The PDK used here is ASAP7 with modified .lib files: the timing, capacitance and power values were changed, while the .lef, .gds and wire RC files are unchanged. All results below are for the modified .lib, and differ from what the original PDK gives.

<file path="config.mk">
export PLATFORM = asap7
export DESIGN_NAME = seq_detect_fsm
export DESIGN_NICKNAME = d
export VERILOG_FILES = /design/src/rtl/seq_detect_fsm.sv
export SDC_FILE = /design/constraint.sdc
export NUM_CORES = 1
export LEC_CHECK = 0
export ABC_AREA = 1
export ABC_CLOCK_PERIOD_IN_PS = 505
export BUFFER_PORTS_ARGS = -buffer_cell BUFx2_ASAP7_75t_R
export CAP_MARGIN = 40
export CORE_ASPECT_RATIO = 0.5
export CORE_MARGIN = 1.5
export CORE_UTILIZATION = 30
export CORNER = TC
export DETAILED_ROUTE_END_ITERATION = 7
export SYNTH_ARGS = -nofsm -noshare
export SYNTH_HDL_FRONTEND = slang
export SYNTH_SLANG_ARGS = --single-unit
export TC_NLDM_LIB_FILES = /design/modified/asap7sc7p5t_AO_RVT_TT_nldm_211120.lib /design/modified/asap7sc7p5t_INVBUF_RVT_TT_nldm_220122.lib /design/modified/asap7sc7p5t_OA_RVT_TT_nldm_211120.lib /design/modified/asap7sc7p5t_SIMPLE_RVT_TT_nldm_211120.lib /design/modified/asap7sc7p5t_SEQ_RVT_TT_nldm_220123.lib
</file>
<file path="constraint.sdc">
# times in ps, capacitances in fF
create_clock -name clk -period 505 [get_ports clk]
set_input_delay 101 -clock clk [delete_from_list [all_inputs] [get_ports clk]]
set_output_delay 101 -clock clk [all_outputs]
set_load 2 [all_outputs]
</file>
<file path="src/rtl/seq_detect_fsm.sv">
// Serial pattern detector: shifts accepted bits into a history register and
// pulses out/bumps a saturating counter when the full window equals the pattern.
module seq_detect_fsm #(
  parameter int               PAT_W   = 4,
  parameter int               CNT_W   = 8,
  parameter logic [PAT_W-1:0] RST_PAT = PAT_W'(4'b1011)
) (
  input  logic                       clk,
  input  logic                       reset,
  input  logic                       in,
  input  logic                       in_valid,
  input  logic                       overlap_en,
  input  logic                       pat_load,
  input  logic [PAT_W-1:0]           pat_in,
  output logic                       out,
  output logic [CNT_W-1:0]           match_cnt,
  output logic [$clog2(PAT_W+1)-1:0] fill
);

  // state  | meaning
  // S_FILL | fewer than PAT_W valid history bits; no match possible
  // S_FULL | history window is completely valid; compare on every accepted bit

  localparam int FW = $clog2(PAT_W+1);
  localparam logic [FW-1:0] FILL_FULL = FW'(PAT_W);
  localparam logic [FW-1:0] FILL_LAST = FW'(PAT_W-1);

  typedef enum logic {S_FILL, S_FULL} state_t;

  state_t            state_q, state_n;
  logic [PAT_W-1:0]  pattern_q, pattern_n;
  logic [PAT_W-1:0]  history_q, history_n;
  logic [FW-1:0]     fill_q, fill_n;
  logic [CNT_W-1:0]  cnt_q, cnt_n;
  logic              out_q, out_n;

  logic [PAT_W-1:0]  hist_shift;
  logic              full_after;
  logic              hit;

  always_ff @(posedge clk) begin
    if (reset) begin
      state_q   <= S_FILL;
      pattern_q <= RST_PAT;
      history_q <= '0;
      fill_q    <= '0;
      cnt_q     <= '0;
      out_q     <= 1'b0;
    end else begin
      state_q   <= state_n;
      pattern_q <= pattern_n;
      history_q <= history_n;
      fill_q    <= fill_n;
      cnt_q     <= cnt_n;
      out_q     <= out_n;
    end
  end

  assign hist_shift = {history_q[PAT_W-2:0], in};
  assign full_after = (state_q == S_FULL) || (fill_q == FILL_LAST);
  // Gating on window validity keeps an all-zero pattern from matching cleared history.
  assign hit        = full_after && (hist_shift == pattern_q);

  always_comb begin
    state_n   = state_q;
    pattern_n = pattern_q;
    history_n = history_q;
    fill_n    = fill_q;
    cnt_n     = cnt_q;
    out_n     = 1'b0;

    if (pat_load) begin
      pattern_n = pat_in;
      history_n = '0;
      fill_n    = '0;
      state_n   = S_FILL;
    end else if (in_valid) begin
      history_n = hist_shift;
      fill_n    = full_after ? FILL_FULL : fill_q + FW'(1);
      state_n   = full_after ? S_FULL : S_FILL;
      if (hit) begin
        out_n = 1'b1;
        cnt_n = (cnt_q == '1) ? cnt_q : cnt_q + CNT_W'(1);
        if (!overlap_en) begin
          fill_n  = '0;
          state_n = S_FILL;
        end
      end
    end
  end

  assign out       = out_q;
  assign match_cnt = cnt_q;
  assign fill      = fill_q;

endmodule
</file>
<file path="asap7_excerpts/config.mk">
# Excerpt of asap7/config.mk
# A value set with ?= is a default, which the design's own settings replace.
export DONT_USE_CELLS          = *x1p*_ASAP7* *xp*_ASAP7*
export DONT_USE_CELLS          += SDF* ICG*
export MIN_ROUTING_LAYER       ?= M2
export MIN_CLK_ROUTING_LAYER   ?= M4
export MAX_ROUTING_LAYER       ?= M7
</file>
<file path="asap7_excerpts/tech.lef">
# Excerpt of asap7/lef/asap7_tech_1x_201209.lef
LAYER M2
  TYPE ROUTING ;
  DIRECTION HORIZONTAL ;
  WIDTH 0.018 ;
  PITCH 0.045 0.036 ;
END M2
LAYER M3
  TYPE ROUTING ;
  DIRECTION VERTICAL ;
  PITCH 0.036 ;
  WIDTH 0.018 ;
END M3
LAYER M4
  TYPE ROUTING ;
  DIRECTION HORIZONTAL ;
  PITCH 0.048 ;
  WIDTH 0.024 ;
END M4
LAYER M5
  TYPE ROUTING ;
  DIRECTION VERTICAL ;
  PITCH 0.048 ;
  WIDTH 0.024 ;
END M5
LAYER M6
  TYPE ROUTING ;
  DIRECTION HORIZONTAL ;
  PITCH 0.064 ;
  WIDTH 0.032 ;
END M6
LAYER M7
  TYPE ROUTING ;
  DIRECTION VERTICAL ;
  PITCH 0.064 ;
  WIDTH 0.032 ;
  TYPE ROUTING ;
  DIRECTION VERTICAL ;
END M7
# Excerpt of asap7/lef/asap7sc7p5t_28_R_1x_220121a.lef
SITE asap7sc7p5t
  CLASS CORE ;
  SIZE 0.054 BY 0.270 ;
END asap7sc7p5t
</file>
<file path="asap7_excerpts/setRC.tcl">
# Excerpt of asap7/setRC.tcl
# Resistance in kohm and capacitance in fF, per um of wire. Final timing uses extracted values instead.
set_layer_rc -layer M2 -resistance 4.62311E-02 -capacitance 1.84542E-01
set_layer_rc -layer M3 -resistance 3.63251E-02 -capacitance 1.53955E-01
set_layer_rc -layer M4 -resistance 2.03083E-02 -capacitance 1.89434E-01
set_layer_rc -layer M5 -resistance 1.93005E-02 -capacitance 1.71593E-01
set_layer_rc -layer M6 -resistance 1.18619E-02 -capacitance 1.76146E-01
set_layer_rc -layer M7 -resistance 1.25311E-02 -capacitance 1.47030E-01
set_wire_rc -signal -resistance 3.23151E-02 -capacitance 1.73323E-01
set_wire_rc -clock -resistance 5.13971E-02 -capacitance 1.44549E-01
</file>
<file path="asap7_excerpts/modified/cells.lib">
/* modified .lib: these are not the original PDK's values */
/* An excerpt, not the whole library; the values are the modified ones that the flow read. Cells:
   for some kinds of gate, the type with the most instances after synthesis (run 1). It also covers
   part of the worst setup path after layout (run 1). Some of that path's arcs have their delay
   table, with only the index points near the path's slews and loads. Further tables are examples,
   with their first few index points only. All files have the units and conditions of the first.
   Other cells, attributes and tables are omitted. */
/* /design/modified/asap7sc7p5t_AO_RVT_TT_nldm_211120.lib (modified) */
library (asap7sc7p5t_AO_RVT_TT_nldm_211120) {
  delay_model : table_lookup;
  capacitive_load_unit (1,ff);
  leakage_power_unit : "1pW";
  time_unit : "1ps";
  voltage_unit : "1V";
  input_threshold_pct_fall : 50;
  input_threshold_pct_rise : 50;
  nom_voltage : 0.7;
  output_threshold_pct_fall : 50;
  output_threshold_pct_rise : 50;
  slew_lower_threshold_pct_fall : 10;
  slew_lower_threshold_pct_rise : 10;
  slew_upper_threshold_pct_fall : 90;
  slew_upper_threshold_pct_rise : 90;
  lu_table_template (delay_template_7x7_x1) {
    variable_1 : input_net_transition;
    variable_2 : total_output_net_capacitance;
  }
  cell (AO21x1_ASAP7_75t_R) {
    area : 0.08748;
    leakage_power () {
      value : 103.133;
    }
    pin (Y) {
      direction : output;
      function : "(A1 * A2) + (B)";
      timing () {
        related_pin : "A1";
        timing_sense : positive_unate;
        timing_type : combinational;
        cell_rise (delay_template_7x7_x1) {
          index_1 ("5, 10, 20");
          index_2 ("0.72, 1.44, 2.88");
          values ( \
            "27.2622, 32.613, 42.3361", \
            "29.0737, 34.4219, 44.1361", \
            "32.4011, 37.7551, 47.489" \
          );
        }
      }
    }
    pin (A1) {
      direction : input;
      capacitance : 0.467061;
    }
    pin (A2) {
      direction : input;
      capacitance : 0.478817;
    }
    pin (B) {
      direction : input;
      capacitance : 0.479419;
    }
  }
}
/* /design/modified/asap7sc7p5t_INVBUF_RVT_TT_nldm_220122.lib (modified) */
library (asap7sc7p5t_INVBUF_RVT_TT_nldm_211120) {
  lu_table_template (delay_template_7x7_x1) {
    variable_1 : input_net_transition;
    variable_2 : total_output_net_capacitance;
  }
  cell (BUFx2_ASAP7_75t_R) {
    area : 0.0729;
    pin (Y) {
      direction : output;
      function : "A";
      timing () {
        related_pin : "A";
        timing_sense : positive_unate;
        timing_type : combinational;
        cell_rise (delay_template_7x7_x1) {
          index_1 ("20, 40");
          index_2 ("1.44, 2.88");
          values ( \
            "29.7583, 34.1901", \
            "37.023, 41.5936" \
          );
        }
      }
    }
    pin (A) {
      direction : input;
      capacitance : 0.550307;
    }
  }
  cell (BUFx3_ASAP7_75t_R) {
    area : 0.08748;
    leakage_power () {
      value : 96.1789;
    }
    pin (Y) {
      direction : output;
      function : "A";
    }
    pin (A) {
      direction : input;
      capacitance : 0.648478;
    }
  }
  cell (INVx1_ASAP7_75t_R) {
    area : 0.04374;
    leakage_power () {
      value : 28.1373;
    }
    pin (Y) {
      direction : output;
      function : "!A";
      timing () {
        related_pin : "A";
        timing_sense : negative_unate;
        timing_type : combinational;
        cell_rise (delay_template_7x7_x1) {
          index_1 ("40, 80");
          index_2 ("1.44, 2.88");
          values ( \
            "26.7012, 36.4246", \
            "36.2791, 49.9755" \
          );
        }
      }
    }
    pin (A) {
      direction : input;
      capacitance : 0.638526;
    }
  }
}
/* /design/modified/asap7sc7p5t_OA_RVT_TT_nldm_211120.lib (modified) */
library (asap7sc7p5t_OA_RVT_TT_nldm_211120) {
  lu_table_template (delay_template_7x7_x1) {
    variable_1 : input_net_transition;
    variable_2 : total_output_net_capacitance;
  }
  cell (OA211x2_ASAP7_75t_R) {
    area : 0.11664;
    leakage_power () {
      value : 95.0676;
    }
    pin (Y) {
      direction : output;
      function : "(A1 * B * C) + (A2 * B * C)";
      timing () {
        related_pin : "A1";
        timing_sense : positive_unate;
        timing_type : combinational;
        cell_rise (delay_template_7x7_x1) {
          index_1 ("5, 10");
          index_2 ("1.44, 2.88, 5.76");
          values ( \
            "41.9392, 48.6136, 59.7572", \
            "44.1855, 50.8683, 61.9987" \
          );
        }
      }
    }
    pin (A1) {
      direction : input;
      capacitance : 0.507616;
    }
    pin (A2) {
      direction : input;
      capacitance : 0.537584;
    }
    pin (B) {
      direction : input;
      capacitance : 0.409564;
    }
    pin (C) {
      direction : input;
      capacitance : 0.420632;
    }
  }
}
/* /design/modified/asap7sc7p5t_SIMPLE_RVT_TT_nldm_211120.lib (modified) */
library (asap7sc7p5t_SIMPLE_RVT_TT_nldm_211120) {
  lu_table_template (delay_template_7x7_x1) {
    variable_1 : input_net_transition;
    variable_2 : total_output_net_capacitance;
  }
  power_lut_template (power_template_7x7_x1) {
    variable_1 : input_transition_time;
    variable_2 : total_output_net_capacitance;
  }
  cell (AND2x2_ASAP7_75t_R) {
    area : 0.08748;
    leakage_power () {
      value : 98.8588;
    }
    pin (Y) {
      direction : output;
      function : "(A * B)";
      timing () {
        related_pin : "A";
        timing_sense : positive_unate;
        timing_type : combinational;
        cell_rise (delay_template_7x7_x1) {
          index_1 ("5, 10, 20");
          index_2 ("1.44, 2.88");
          values ( \
            "28.0589, 33.2329", \
            "29.8079, 34.9664", \
            "33.1414, 38.291" \
          );
        }
      }
    }
    pin (A) {
      direction : input;
      capacitance : 0.449493;
    }
    pin (B) {
      direction : input;
      capacitance : 0.489479;
    }
  }
  cell (NAND2x1_ASAP7_75t_R) {
    area : 0.08748;
    leakage_power () {
      value : 46.5301;
    }
    pin (Y) {
      direction : output;
      function : "(!A) + (!B)";
      timing () {
        related_pin : "A";
        timing_sense : negative_unate;
        timing_type : combinational;
        cell_rise (delay_template_7x7_x1) {
          index_1 ("5, 10, 20");
          index_2 ("0.72, 1.44");
          values ( \
            "10.7922, 13.875", \
            "12.5762, 15.7602", \
            "16.3807, 19.5047" \
          );
        }
      }
      internal_power () {
        related_pin : "B";
        rise_power (power_template_7x7_x1) {
          index_1 ("5, 10, 20");
          index_2 ("0.72, 1.44, 2.88");
          values ( \
            "0.213285, 0.221769, 0.228641", \
            "0.204894, 0.211541, 0.21923", \
            "0.196593, 0.201651, 0.209312" \
          );
        }
      }
    }
    pin (A) {
      direction : input;
      capacitance : 0.802048;
    }
    pin (B) {
      direction : input;
      capacitance : 0.802168;
    }
  }
  cell (NOR2x1_ASAP7_75t_R) {
    area : 0.08748;
    leakage_power () {
      value : 58.2646;
    }
    pin (Y) {
      direction : output;
      function : "(!A * !B)";
      timing () {
        related_pin : "A";
        timing_sense : negative_unate;
        timing_type : combinational;
        cell_rise (delay_template_7x7_x1) {
          index_1 ("5, 10");
          index_2 ("0.72, 1.44, 2.88");
          values ( \
            "9.68598, 12.614, 18.3823", \
            "11.2552, 14.2064, 20.0046" \
          );
        }
      }
      internal_power () {
        related_pin : "B";
        rise_power (power_template_7x7_x1) {
          index_1 ("5, 10");
          index_2 ("0.72, 1.44");
          values ( \
            "0.212115, 0.216272", \
            "0.205391, 0.211787" \
          );
        }
      }
    }
    pin (A) {
      direction : input;
      capacitance : 1.06144;
    }
    pin (B) {
      direction : input;
      capacitance : 1.07821;
    }
  }
  cell (OR2x2_ASAP7_75t_R) {
    area : 0.08748;
    leakage_power () {
      value : 72.0893;
    }
    pin (Y) {
      direction : output;
      function : "(A) + (B)";
      timing () {
        related_pin : "A";
        timing_sense : positive_unate;
        timing_type : combinational;
        cell_rise (delay_template_7x7_x1) {
          index_1 ("5, 10, 20");
          index_2 ("1.44, 2.88, 5.76");
          values ( \
            "25.9792, 30.7164, 39.1905", \
            "28.4564, 33.2159, 41.6939", \
            "33.1846, 37.8826, 46.3572" \
          );
        }
      }
    }
    pin (A) {
      direction : input;
      capacitance : 0.481381;
    }
    pin (B) {
      direction : input;
      capacitance : 0.494726;
    }
  }
  cell (XOR2x2_ASAP7_75t_R) {
    area : 0.16038;
    leakage_power () {
      value : 224.937;
    }
    pin (Y) {
      direction : output;
      function : "(A * !B) + (!A * B)";
      timing () {
        related_pin : "A";
        timing_sense : positive_unate;
        timing_type : combinational;
        when : "!B";
        cell_rise (delay_template_7x7_x1) {
          index_1 ("5, 10");
          index_2 ("1.44, 2.88");
          values ( \
            "33.8201, 39.5558", \
            "35.5912, 41.323" \
          );
        }
      }
    }
    pin (A) {
      direction : input;
      capacitance : 0.810337;
    }
    pin (B) {
      direction : input;
      capacitance : 0.855387;
    }
  }
}
/* /design/modified/asap7sc7p5t_SEQ_RVT_TT_nldm_220123.lib (modified) */
library (asap7sc7p5t_SEQ_RVT_TT_nldm_220123) {
  lu_table_template (delay_template_7x7) {
    variable_1 : input_net_transition;
    variable_2 : total_output_net_capacitance;
  }
  power_lut_template (passive_power_template_7x1) {
    variable_1 : input_transition_time;
  }
  cell (DFFHQNx1_ASAP7_75t_R) {
    area : 0.2916;
    leakage_power () {
      value : 153.924;
    }
    pin (QN) {
      direction : output;
      function : "IQN";
      timing () {
        related_pin : "CLK";
        timing_sense : non_unate;
        timing_type : rising_edge;
        cell_fall (delay_template_7x7) {
          index_1 ("20, 40");
          index_2 ("2.88, 5.76");
          values ( \
            "57.5589, 68.7457", \
            "62.6239, 73.8126" \
          );
        }
      }
    }
    pin (CLK) {
      direction : input;
      capacitance : 0.507968;
      internal_power () {
        when : "(!D * !QN)";
        fall_power (passive_power_template_7x1) {
          index_1 ("5, 10");
          values ( \
            "0.516453, 0.513365" \
          );
        }
      }
    }
    pin (D) {
      direction : input;
      capacitance : 0.59794;
    }
    ff (IQN,IQNN) {
      clocked_on : "CLK";
      next_state : "!D";
    }
  }
}
</file>
(results with the modified .lib)
# Cells and area after synthesis (run 1), for the excerpt's cell types
# synth_cell_usage
cell_type	count	area_um2
NAND2x1	26	2.274
DFFHQNx1	20	5.832
INVx1	17	0.744
NOR2x1	14	1.225
AO21x1	9	0.787
XOR2x2	5	0.802
OA211x2	3	0.350
AND2x2	2	0.175
BUFx3	2	0.175
OR2x2	2	0.175
BUFx2	1	0.073
other types (13)	44	5.788
total	145	18.400

# Cell delays on the worst setup path of the routed design (run 1)
# Loads are pin plus wire capacitance. Wire resistance can move a delay away from a plain table lookup.
# layout_path_start
path_type	flip-flop to output port
launch_clock_arrival_ps	71.7
# layout_arcs
cell_type	pins	edges	wire_delay_in_ps	input_transition_ps	fanout	output_load_fF	arc_delay_ps	t_out_ps
DFFHQNx1	CLK -> QN	rise -> fall	0.0	31.4	4	4.93	68.0	139.7
INVx1	A -> Y	fall -> rise	0.4	45.8	2	1.92	31.5	171.6
BUFx2	A -> Y	rise -> rise	0.2	37.1	1	2.13	38.1	209.9
# layout_capture
t_arrival_ps	210.1
required_ps	404.0
path_slack_ps	193.9

(results with the modified .lib)
==> flow_summary.toml, run 1 <==
[drt]
drc = 0
wl_per_cell_um = 1.31
wl_m3_um = 121
wl_m4_um = 15
wl_m2_um = 111
wl_um = 271
drt_first_pass_iters = 2
via_count = 1091
avgViaCountPerCell = 5.27
antenna_left = 0
drt_iter0_drc = 14

[floorplan]
io_pins = 22
num_rows = 20
die-area_um2 = 120
initial_utilization_pct = 30.9
die_x_um = 14.1
core-area_um2 = 59.5
fp.dieH_um = 8.54

[finish]
final_core_util_pct = 35.7
n_fill_cell = 303
fin_area_um2 = 21.2
drive_above_1_share_pct = 38.9
fin_cells = 207
syn2layout_area_growth_pct = 15.4
antenna_cells = 0
nets = 178

[worst_setup_path]
startpoint_type = "flip-flop"
arrival_ps = 210
cp_slowest_stage_delay_ps = 68
r2r-start = "match_cnt[0]"
required_ps = 404
cpLargestDelayFamily = "buffers and inverters"
path_buf_inv = 2
crit_type = "flip-flop to output pin"
worstSetupEndpointType = "output pin"
startpoint = "match_cnt[0]"
crit_path_top_delay_cell = "DFFHQNx1"
crit_chain = "INVx1 > BUFx2"
critPathMaxFanout = 4

[grt]
grt_max_degree = 13
grt_use_total_pct = 3.04
globalRouteOverflowTotal = 0
grt_pass1_wl_um = 464
grt_pass1_vias = 1094

[placement]
portBuffers = 21
post-dp-hpwl_um = 227
dp.cells = 203
dpl-instance-area_um2 = 20.8
pre_cts_ws_ps = 162
gp_congestion = 0.497

[clock_network]
cts_resized = 0
cts_hold_buf = 0
cts.sinks = 20
cts_buffer_depth = 2
cts_tree = "built"
clkTransAtPathRegs_ps = 35
insertion_delay_ps = 74
cts_setup_buffers = 0
cts_root_buf = "BUFx4"
cts_inserted_buffers = 3
htree_levels = 1

[timing]
worst-slew-pin-transition_ps = 65.5
finalHoldViolations = 0
timing.final.ws_setup_ps = 194
setup_viol = 0
max_slew_margin_pct = 79.5
rsz0062_at_grt = "no"
period_share_pct = 61.6
fin_crit_ps = 311
slew_viol_final = 0
final.setup.tns_ps = 0
skew_ps = 5.09
max_freq_mhz = 3210

[logic_synthesis]
synth_cells = 145
seq_area_frac_synth_pct = 31.7
syn_area_per_cell_um2 = 0.127
synthesis.nets = 155
yosys.area_share.simple_pct = 41.7
synth-seq-cells = 20
syn_area_um2 = 18.4
synth_compound_area_share_pct = 13.0
synth_comb_area_leader = "simple AND/OR/NAND/NOR gates"
ys_types = 24
yosys.area_share.adder_pct = 0
yosysWarnings = 1
synthXorXnorAreaFrac_pct = 4.36

[worst_hold_path]
min_path_type = "flip-flop to flip-flop"
hold_start = "match_cnt[7]"

[power]
p_per_area_nw_per_um2 = 3910
p_comb_share_pct = 12.4
ir_drop_mv = 1.37
sw_frac_of_total_pct = 28.8
p_switching_uw = 23.9
clockPowerShare_pct = 34.7
p_leak_uw = 0.0114
p_int_uw = 59.1
seq_power_share_pct = 52.9

[status]
status = "completed"

[job]
max_cap_violations = 0
-- path summary, 6_finish.rpt --
check | depth (start not counted) | slack (ps) | to
worst max-delay path | 2 | 194 | match_cnt[0]
worst min-delay path | 1 | 57 | match_cnt[7]
worst max register to register | 7 | 241 | match_cnt[0]
worst min register to register | 1 | 57 | match_cnt[7]
-- stage by stage --
| step | power (uW) | hold slack [ps] |
|---|---|---|
| after global placement | 56.1 | 57.0 |
| final | 83.0 | 57.3 |
| after global routing | 85.4 | 60.9 |
| after floorplan | 54.3 | 55.1 |
| after detailed placement | 56.2 | 57.1 |
| after CTS | 83.9 | 57.1 |
-- synthesized netlist by cell type --
cell type,n,area share [%]
NAND3x1,6,5.2
AO21x1,9,4.3
NAND2x1,26,12
NAND3x2,3,4.8
NOR3x2,1,1.6
AND2x4,1,0.79
AND3x1,1,0.48
INVx3,1,0.40
AOI21x1,8,5.1
OA211x2,3,1.9
INVx1,17,4.0
OR2x2,2,0.95
OAI21x1,1,0.63
BUFx2,1,0.40
OA21x2,2,1.1
DFFHQNx1,20,32
NOR2x2,6,4.8
INVx6,1,0.63
BUFx3,2,0.95
XOR2x2,5,4.4
NOR2x1,14,6.7
NAND2x2,4,3.2
AND2x2,2,0.95
INVx2,9,2.9
-- cell families (layout without fill, tap and decap cells) --
kind of cell	Yosys count	after routing
flops	20	20
buf+inv	31	53
compound gates	23	23
simple gates	66	66
xor+xnor	5	5
-- power by group through the flow --
stage	Sequential, uW	Clock (uW)	Combinational [uW]
2_1_floorplan	45.7	0	8.58
3_3_place_gp	45.8	0	10.3
3_5_place_dp	45.8	0	10.4
4_1_cts	43.9	29.6	10.4
5_1_grt	44.0	30.5	10.9
6_report	43.9	28.8	10.3
-- cells in the final DEF, fill, tap and decap left out, types with 2 or more instances in the layout --
master	count
XOR2x2	5
AO21x1	9
BUFx2	21
NAND3x2	3
OR2x2	2
INVx3	2
OA211x2	3
NOR2x2	6
INVx2	9
NOR2x1	14
NAND2x1	26
NAND3x1	6
OA21x2	2
AND2x2	2
BUFx4	3
AOI21x1	8
INVx1	17
DFFHQNx1	20
NAND2x2	4
-- registers in the layout, indices dropped and copies added, names as in the netlist --
register	count
history_q	3
match_cnt	8
pattern_q	4
state_q	1
out	1
fill	3
-- worst reg2reg max path: cells and delay by family (launching register included) --
family,cells,stage delay (ps)
DFF,1,69
and+or+nand+nor,7,189
-- final cells by class --
class,count,area (um^2),area share (%)
clock buffer,3,0.306,1.44
clock inverter,1,0.0729,0.343
inverter,28,1.46,6.87
multi-input combinational,94,10.9,51.2
sequential,20,5.83,27.5
tap,40,1.17,5.49
timing repair buffer,21,1.53,7.21
-- routing by layer --
layer  vias to the layer above  GRT usage, %  share of wire [%]
M1                         480             -                  -
M2                         561          6.10                 41
M3                          31          5.81                 45
M4                          19          1.35                5.5
M5                           0          1.71                8.5
M6                           0             0                  0
M7                           -             0                  0
(Power assumes the default switching activity.)
==> inputs of run 2 (changes only) <==
--- a/config.mk
+++ b/config.mk
@@ -5,8 +5,8 @@
 export SDC_FILE = /design/constraint.sdc
 export NUM_CORES = 1
 export LEC_CHECK = 0
-export ABC_AREA = 1
-export ABC_CLOCK_PERIOD_IN_PS = 505
+export ABC_AREA = 0
+export ABC_CLOCK_PERIOD_IN_PS = 280
 export BUFFER_PORTS_ARGS = -buffer_cell BUFx2_ASAP7_75t_R
 export CAP_MARGIN = 40
 export CORE_ASPECT_RATIO = 0.5
==> constraint.sdc (replaced) <==
# times in ps, capacitances in fF
create_clock -name clk -period 280 [get_ports clk]
set_input_delay 56 -clock clk [delete_from_list [all_inputs] [get_ports clk]]
set_output_delay 56 -clock clk [all_outputs]
set_load 2 [all_outputs]
(results with the modified .lib)
==> run 2 against run 1 <==
  * The run now ends with setup timing unresolved
  * Design area down 10%
  * Largest power group unchanged
  * Global-route usage up 0.22 points
  * Worst setup slack worse by 270 ps
  * Critical path depth up 3
  * Sequential power up 78%
  * Highest routed layer unchanged
  * Sequential cell count unchanged
  * Critical path type is now flip-flop to flip-flop
==> flow_summary.toml, run 2 <==
[status]
status = "finished with violations"
violations = "setup timing"

[logic_synthesis]
yosysMostFrequentCell = "DFFHQNx1"
postSynth.asyncResetShare_pct = 0
synth_cells = 111
synth_top_area_share_pct = 40.8
synthesis.nets = 121
ys.flop_type = "DFFHQNx1"
synth_top_area_cell = "DFFHQNx1"
seq_area_frac_synth_pct = 40.8
ys_types = 26
synthTopCellsByArea = "DFFHQNx1, OA211x2, INVx1"
yosysWarnings = 1
ys_top_cells_by_count = "DFFHQNx1, INVx1, OA211x2"
synth-seq-cells = 20
syn_area_per_cell_um2 = 0.129
syn_area_um2 = 14.3

[drt]
drt_iter0_drc = 6
wl_per_cell_um = 1.33
wl_um = 255
drc = 0
antenna_left = 0
via_count = 1058
avgViaCountPerCell = 5.51
drt_first_pass_iters = 2

[finish]
syn2layout_area_growth_pct = 33.0
mostFrequentLayoutCell = "BUFx3"
final_core_util_pct = 42.6
final_cell_mix = "BUFx3, BUFx2, DFFHQNx1"
largest_reg_flops = 8
drive_above_1_share_pct = 47.5
nets = 170
fin_area_um2 = 19.0
fin_cells = 192
antenna_cells = 0

[worst_setup_path]
startpoint_type = "flip-flop"
critPathMaxFanout = 5
cpLargestDelayFamily = "simple AND/OR/NAND/NOR gates"
path_buf_inv = 0
r2r-start = "history_q[1]"
crit_type = "flip-flop to flip-flop"
worstSetupEndpointType = "flip-flop"
crit_chain = "XOR2x1 > OR4x1 > OR3x2 > OR5x1 > OA211x2"
cp_slowest_stage_delay_ps = 64
required_ps = 343
startpoint = "history_q[1]"
crit_path_top_delay_cell = "OR3x2"
arrival_ps = 419

[power]
p_total_uw = 133
p_leak_uw = 0.0114
ir_drop_mv = 2.66
p_per_area_nw_per_um2 = 6980

[grt]
grt_pass1_wl_um = 430
grt_pass1_vias = 1033
grt_max_degree = 11
grt_use_total_pct = 3.26
globalRouteOverflowTotal = 0

[placement]
portBuffers = 21
dpl-instance-area_um2 = 18.6
post-dp-hpwl_um = 208
gp_congestion = 0.501
dp.cells = 187

[clock_network]
cts_tree = "built"
cts_hold_buf = 0
htree_levels = 1
cts_inserted_buffers = 3
cts_root_buf = "BUFx2"
cts.sinks = 20
insertion_delay_ps = 64
clkTransAtPathRegs_ps = 46
cts_buffer_depth = 2

[floorplan]
io_pins = 22
num_rows = 17
fp.dieH_um = 7.88
initial_utilization_pct = 32.1
die_x_um = 12.8
die-area_um2 = 101
core-area_um2 = 44.6

[timing]
rsz0062_at_grt = "yes"
whs_ps = 19.2
setup_viol = 11
skew_ps = 4.93
max_freq_mhz = 2810
finalHoldViolations = 0
fin_crit_ps = 356
max_slew_margin_pct = 76.8
timing.final.ws_setup_ps = -76.4
worst-slew-pin-transition_ps = 74.1
slew_viol_final = 0
period_share_pct = 127

[worst_hold_path]
hold_start = "reset"
min_path_type = "input port to flip-flop"

[job]
max_cap_violations = 0
==> run 2: path summary, 6_finish.rpt <==
path,end,slack [ps],cells past startpoint
max reg2reg,match_cnt[5],-76,5
min,out,19,2
max,match_cnt[5],-76,5
min reg2reg,match_cnt[7],82,2
==> run 2: cell type report <==
| class | count | area (um^2) |
|---|---|---|
| fillers | 247 | 25.6 |
| flip-flops and latches | 20 | 5.83 |
| multi-input cells | 69 | 7.26 |
| clock buffers | 3 | 0.219 |
| well taps | 34 | 0.991 |
| inverters | 17 | 0.744 |
| repair buffers | 49 | 3.98 |
==> run 2: what timing repair did <==
action                     CTS  global route
resized for setup            1             0
gates cloned                 0             1
setup endpoints to repair   11            11
pin swaps                    1             5
setup buffers                0             1
==> run 2: power breakdown <==
part / internal, uW / switching [uW] / total [uW]
registers: 77.0 / 1.37 / 78.3
logic: 9.67 / 7.17 / 16.8
clock network: 11.8 / 25.8 / 37.6
==> run 2: stage by stage <==
step                setup TNS, ps  worst slack (ps)
finish                       -589             -76.4
global route                 -699             -85.2
CTS                          -598             -76.6
detailed placement           -788             -98.9
global placement             -762             -95.5
floorplan                    -378             -66.8
==> run 2: routing by layer <==
metal | up-vias | GRT usage [%] | routed length (um)
M3 | 37 | 6.77 | 122
M5 | 0 | 1.47 | 19
M2 | 537 | 6.31 | 100
M4 | 20 | 1.34 | 12
M7 | - | 0 | 0
M6 | 0 | 0 | 0
M1 | 464 | - | -
==> run 2: kinds of logic (layout without fill, tap and decap cells) <==
kind of cell / Yosys count / in the layout / synth area share (%)
buf+inv: 23 / 69 / 9.28
compound gates: 29 / 29 / 22.5
simple gates: 35 / 36 / 22.6
flops: 20 / 20 / 40.8
xor+xnor: 4 / 4 / 4.79
==> inputs of run 3 (changes only) <==
--- a/config.mk
+++ b/config.mk
@@ -6,7 +6,7 @@
 export NUM_CORES = 1
 export LEC_CHECK = 0
 export ABC_AREA = 0
-export ABC_CLOCK_PERIOD_IN_PS = 280
+export ABC_CLOCK_PERIOD_IN_PS = 455
 export BUFFER_PORTS_ARGS = -buffer_cell BUFx2_ASAP7_75t_R
 export CAP_MARGIN = 40
 export CORE_ASPECT_RATIO = 0.5
@@ -14,6 +14,7 @@
 export CORE_UTILIZATION = 30
 export CORNER = TC
 export DETAILED_ROUTE_END_ITERATION = 7
+export REMOVE_ABC_BUFFERS = 1
 export SYNTH_ARGS = -nofsm -noshare
 export SYNTH_HDL_FRONTEND = slang
 export SYNTH_SLANG_ARGS = --single-unit
==> constraint.sdc (replaced) <==
# times in ps, capacitances in fF
create_clock -name clk -period 455 [get_ports clk]
set_input_delay 91 -clock clk [delete_from_list [all_inputs] [get_ports clk]]
set_output_delay 91 -clock clk [all_outputs]
set_load 2 [all_outputs]
(results with the modified .lib)
==> run 3 against run 2 <==
  * The run now ends clean
  * Clock skew up 1.3 ps
  * Wire length fell by 10%
  * Die area is the same
  * Largest power group unchanged
==> flow_summary.toml, run 3 (synthesis results as in run 2) <==
[drt]
drt_first_pass_iters = 3
antenna_left = 0
drc = 0
wl_per_cell_um = 1.40
via_count = 936
avgViaCountPerCell = 5.71
wl_um = 229
drt_iter0_drc = 35

[clock_network]
cts_hold_buf = 0
cts_setup_buffers = 0
cts_inserted_buffers = 3
cts.sinks = 20
cts_buffer_depth = 2
htree_levels = 1
insertion_delay_ps = 67
cts_root_buf = "BUFx2"
cts_resized = 0
cts_tree = "built"
clkTransAtPathRegs_ps = 54

[placement]
dp.cells = 160
portBuffers = 21
gp_congestion = 0.478
post-dp-hpwl_um = 186

[floorplan]
die-area_um2 = 101
fp.dieH_um = 7.88
core-area_um2 = 44.6
initial_utilization_pct = 32.1
die_x_um = 12.8
io_pins = 22
num_rows = 17

[finish]
final_core_util_pct = 37.1
largest_reg_flops = 8
nets = 141
final_cell_mix = "BUFx2, DFFHQNx1, INVx1"
mostFrequentLayoutCell = "BUFx2"
fin_cells = 164
n_fill_cell = 225
drive_above_1_share_pct = 36.2
syn2layout_area_growth_pct = 15.6
antenna_cells = 0

[status]
status = "completed"

[timing]
final.setup.tns_ps = 0
fin_crit_ps = 385
rsz0062_at_grt = "no"
skew_ps = 6.23
finalHoldViolations = 0
max_slew_margin_pct = 63.6
worst-slew-pin-transition_ps = 116
setup_viol = 0
period_share_pct = 84.6
max_freq_mhz = 2600
slew_viol_final = 0

[worst_setup_path]
startpoint_type = "flip-flop"
critPathMaxFanout = 10
cpLargestDelayFamily = "simple AND/OR/NAND/NOR gates"
crit_chain = "XOR2x1 > OR4x1 > OR4x1 > OAI21x1 > OA211x2"
crit_path_top_delay_cell = "OR4x1"
crit_type = "flip-flop to flip-flop"
path_buf_inv = 0
worstSetupEndpointType = "flip-flop"
cpMostUsedCell = "OR4x1"
arrival_ps = 438
cp_slowest_stage_delay_ps = 102
required_ps = 508

[worst_hold_path]
min_path_type = "input port to flip-flop"

[power]
clockPowerShare_pct = 31.9
p_comb_share_pct = 9.5
p_per_area_nw_per_um2 = 5000
p_switching_uw = 23.1
sw_frac_of_total_pct = 28.0
p_leak_uw = 0.00895
seq_power_share_pct = 58.6
p_int_uw = 59.6
ir_drop_mv = 1.36

[grt]
grt_use_total_pct = 3.01
grt_pass1_wl_um = 394
grt_pass1_vias = 931
grt_max_degree = 13
globalRouteOverflowTotal = 0

[job]
max_cap_violations = 0
run 3: changes by cell type in the layout (fill, tap and decap cells not counted), sizes merged:
cell / before / now
INV: 17 / 18
OR4: 5 / 4
BUF: 52 / 24
run 3: per-stage QoR:
step / setup slack, ps / hold slack, ps / instance area, um^2 / total power, uW
5_1_grt: 59.5 / 47.5 / 16.5 / 85.1
3_3_place_gp: 36.8 / 67.4 / 16.2 / 58.5
2_1_floorplan: 79.8 / 62.1 / 13.7 / 55.5
3_5_place_dp: 31.1 / 68.0 / 16.2 / 58.5
6_report: 70.1 / 50.7 / 16.5 / 82.7
4_1_cts: 71.5 / 50.0 / 16.5 / 83.1
run 3: power by group through the flow:
| stage | combinational, uW | clock [uW] | sequential [uW] |
|---|---|---|---|
| after floorplan | 5.01 | 0 | 50.5 |
| after global placement | 7.87 | 0 | 50.6 |
| after detailed placement | 7.92 | 0 | 50.6 |
| after CTS | 7.93 | 26.7 | 48.5 |
| after global routing | 8.32 | 28.3 | 48.5 |
| final | 7.87 | 26.4 | 48.4 |
run 3: path summary, 6_finish.rpt:
kind | from | end | slack [ps] | cells after the start
max | history_q[0] | match_cnt[1] | 70 | 5
min | reset | out | 51 | 2
max reg2reg | history_q[0] | match_cnt[1] | 70 | 5
min reg2reg | match_cnt[7] | match_cnt[7] | 66 | 1
run 3: final cells by class:
| type | count | area, um^2 | area share, % |
|---|---|---|---|
| inverter | 17 | 0.744 | 4.50 |
| timing repair buffer | 21 | 1.53 | 9.26 |
| clock buffer | 3 | 0.219 | 1.32 |
| clock inverter | 1 | 0.0729 | 0.441 |
| multi-input combinational | 68 | 7.14 | 43.2 |
| tap | 34 | 0.991 | 6.00 |
| sequential | 20 | 5.83 | 35.3 |
run 3: layer usage:
layer,GRT usage [%],routed length (um),vias up
M6,0,0,0
M7,0,0,-
M4,1.06,9,19
M1,-,-,402
M2,5.97,90,478
M5,1.90,24,0
M3,5.90,105,37
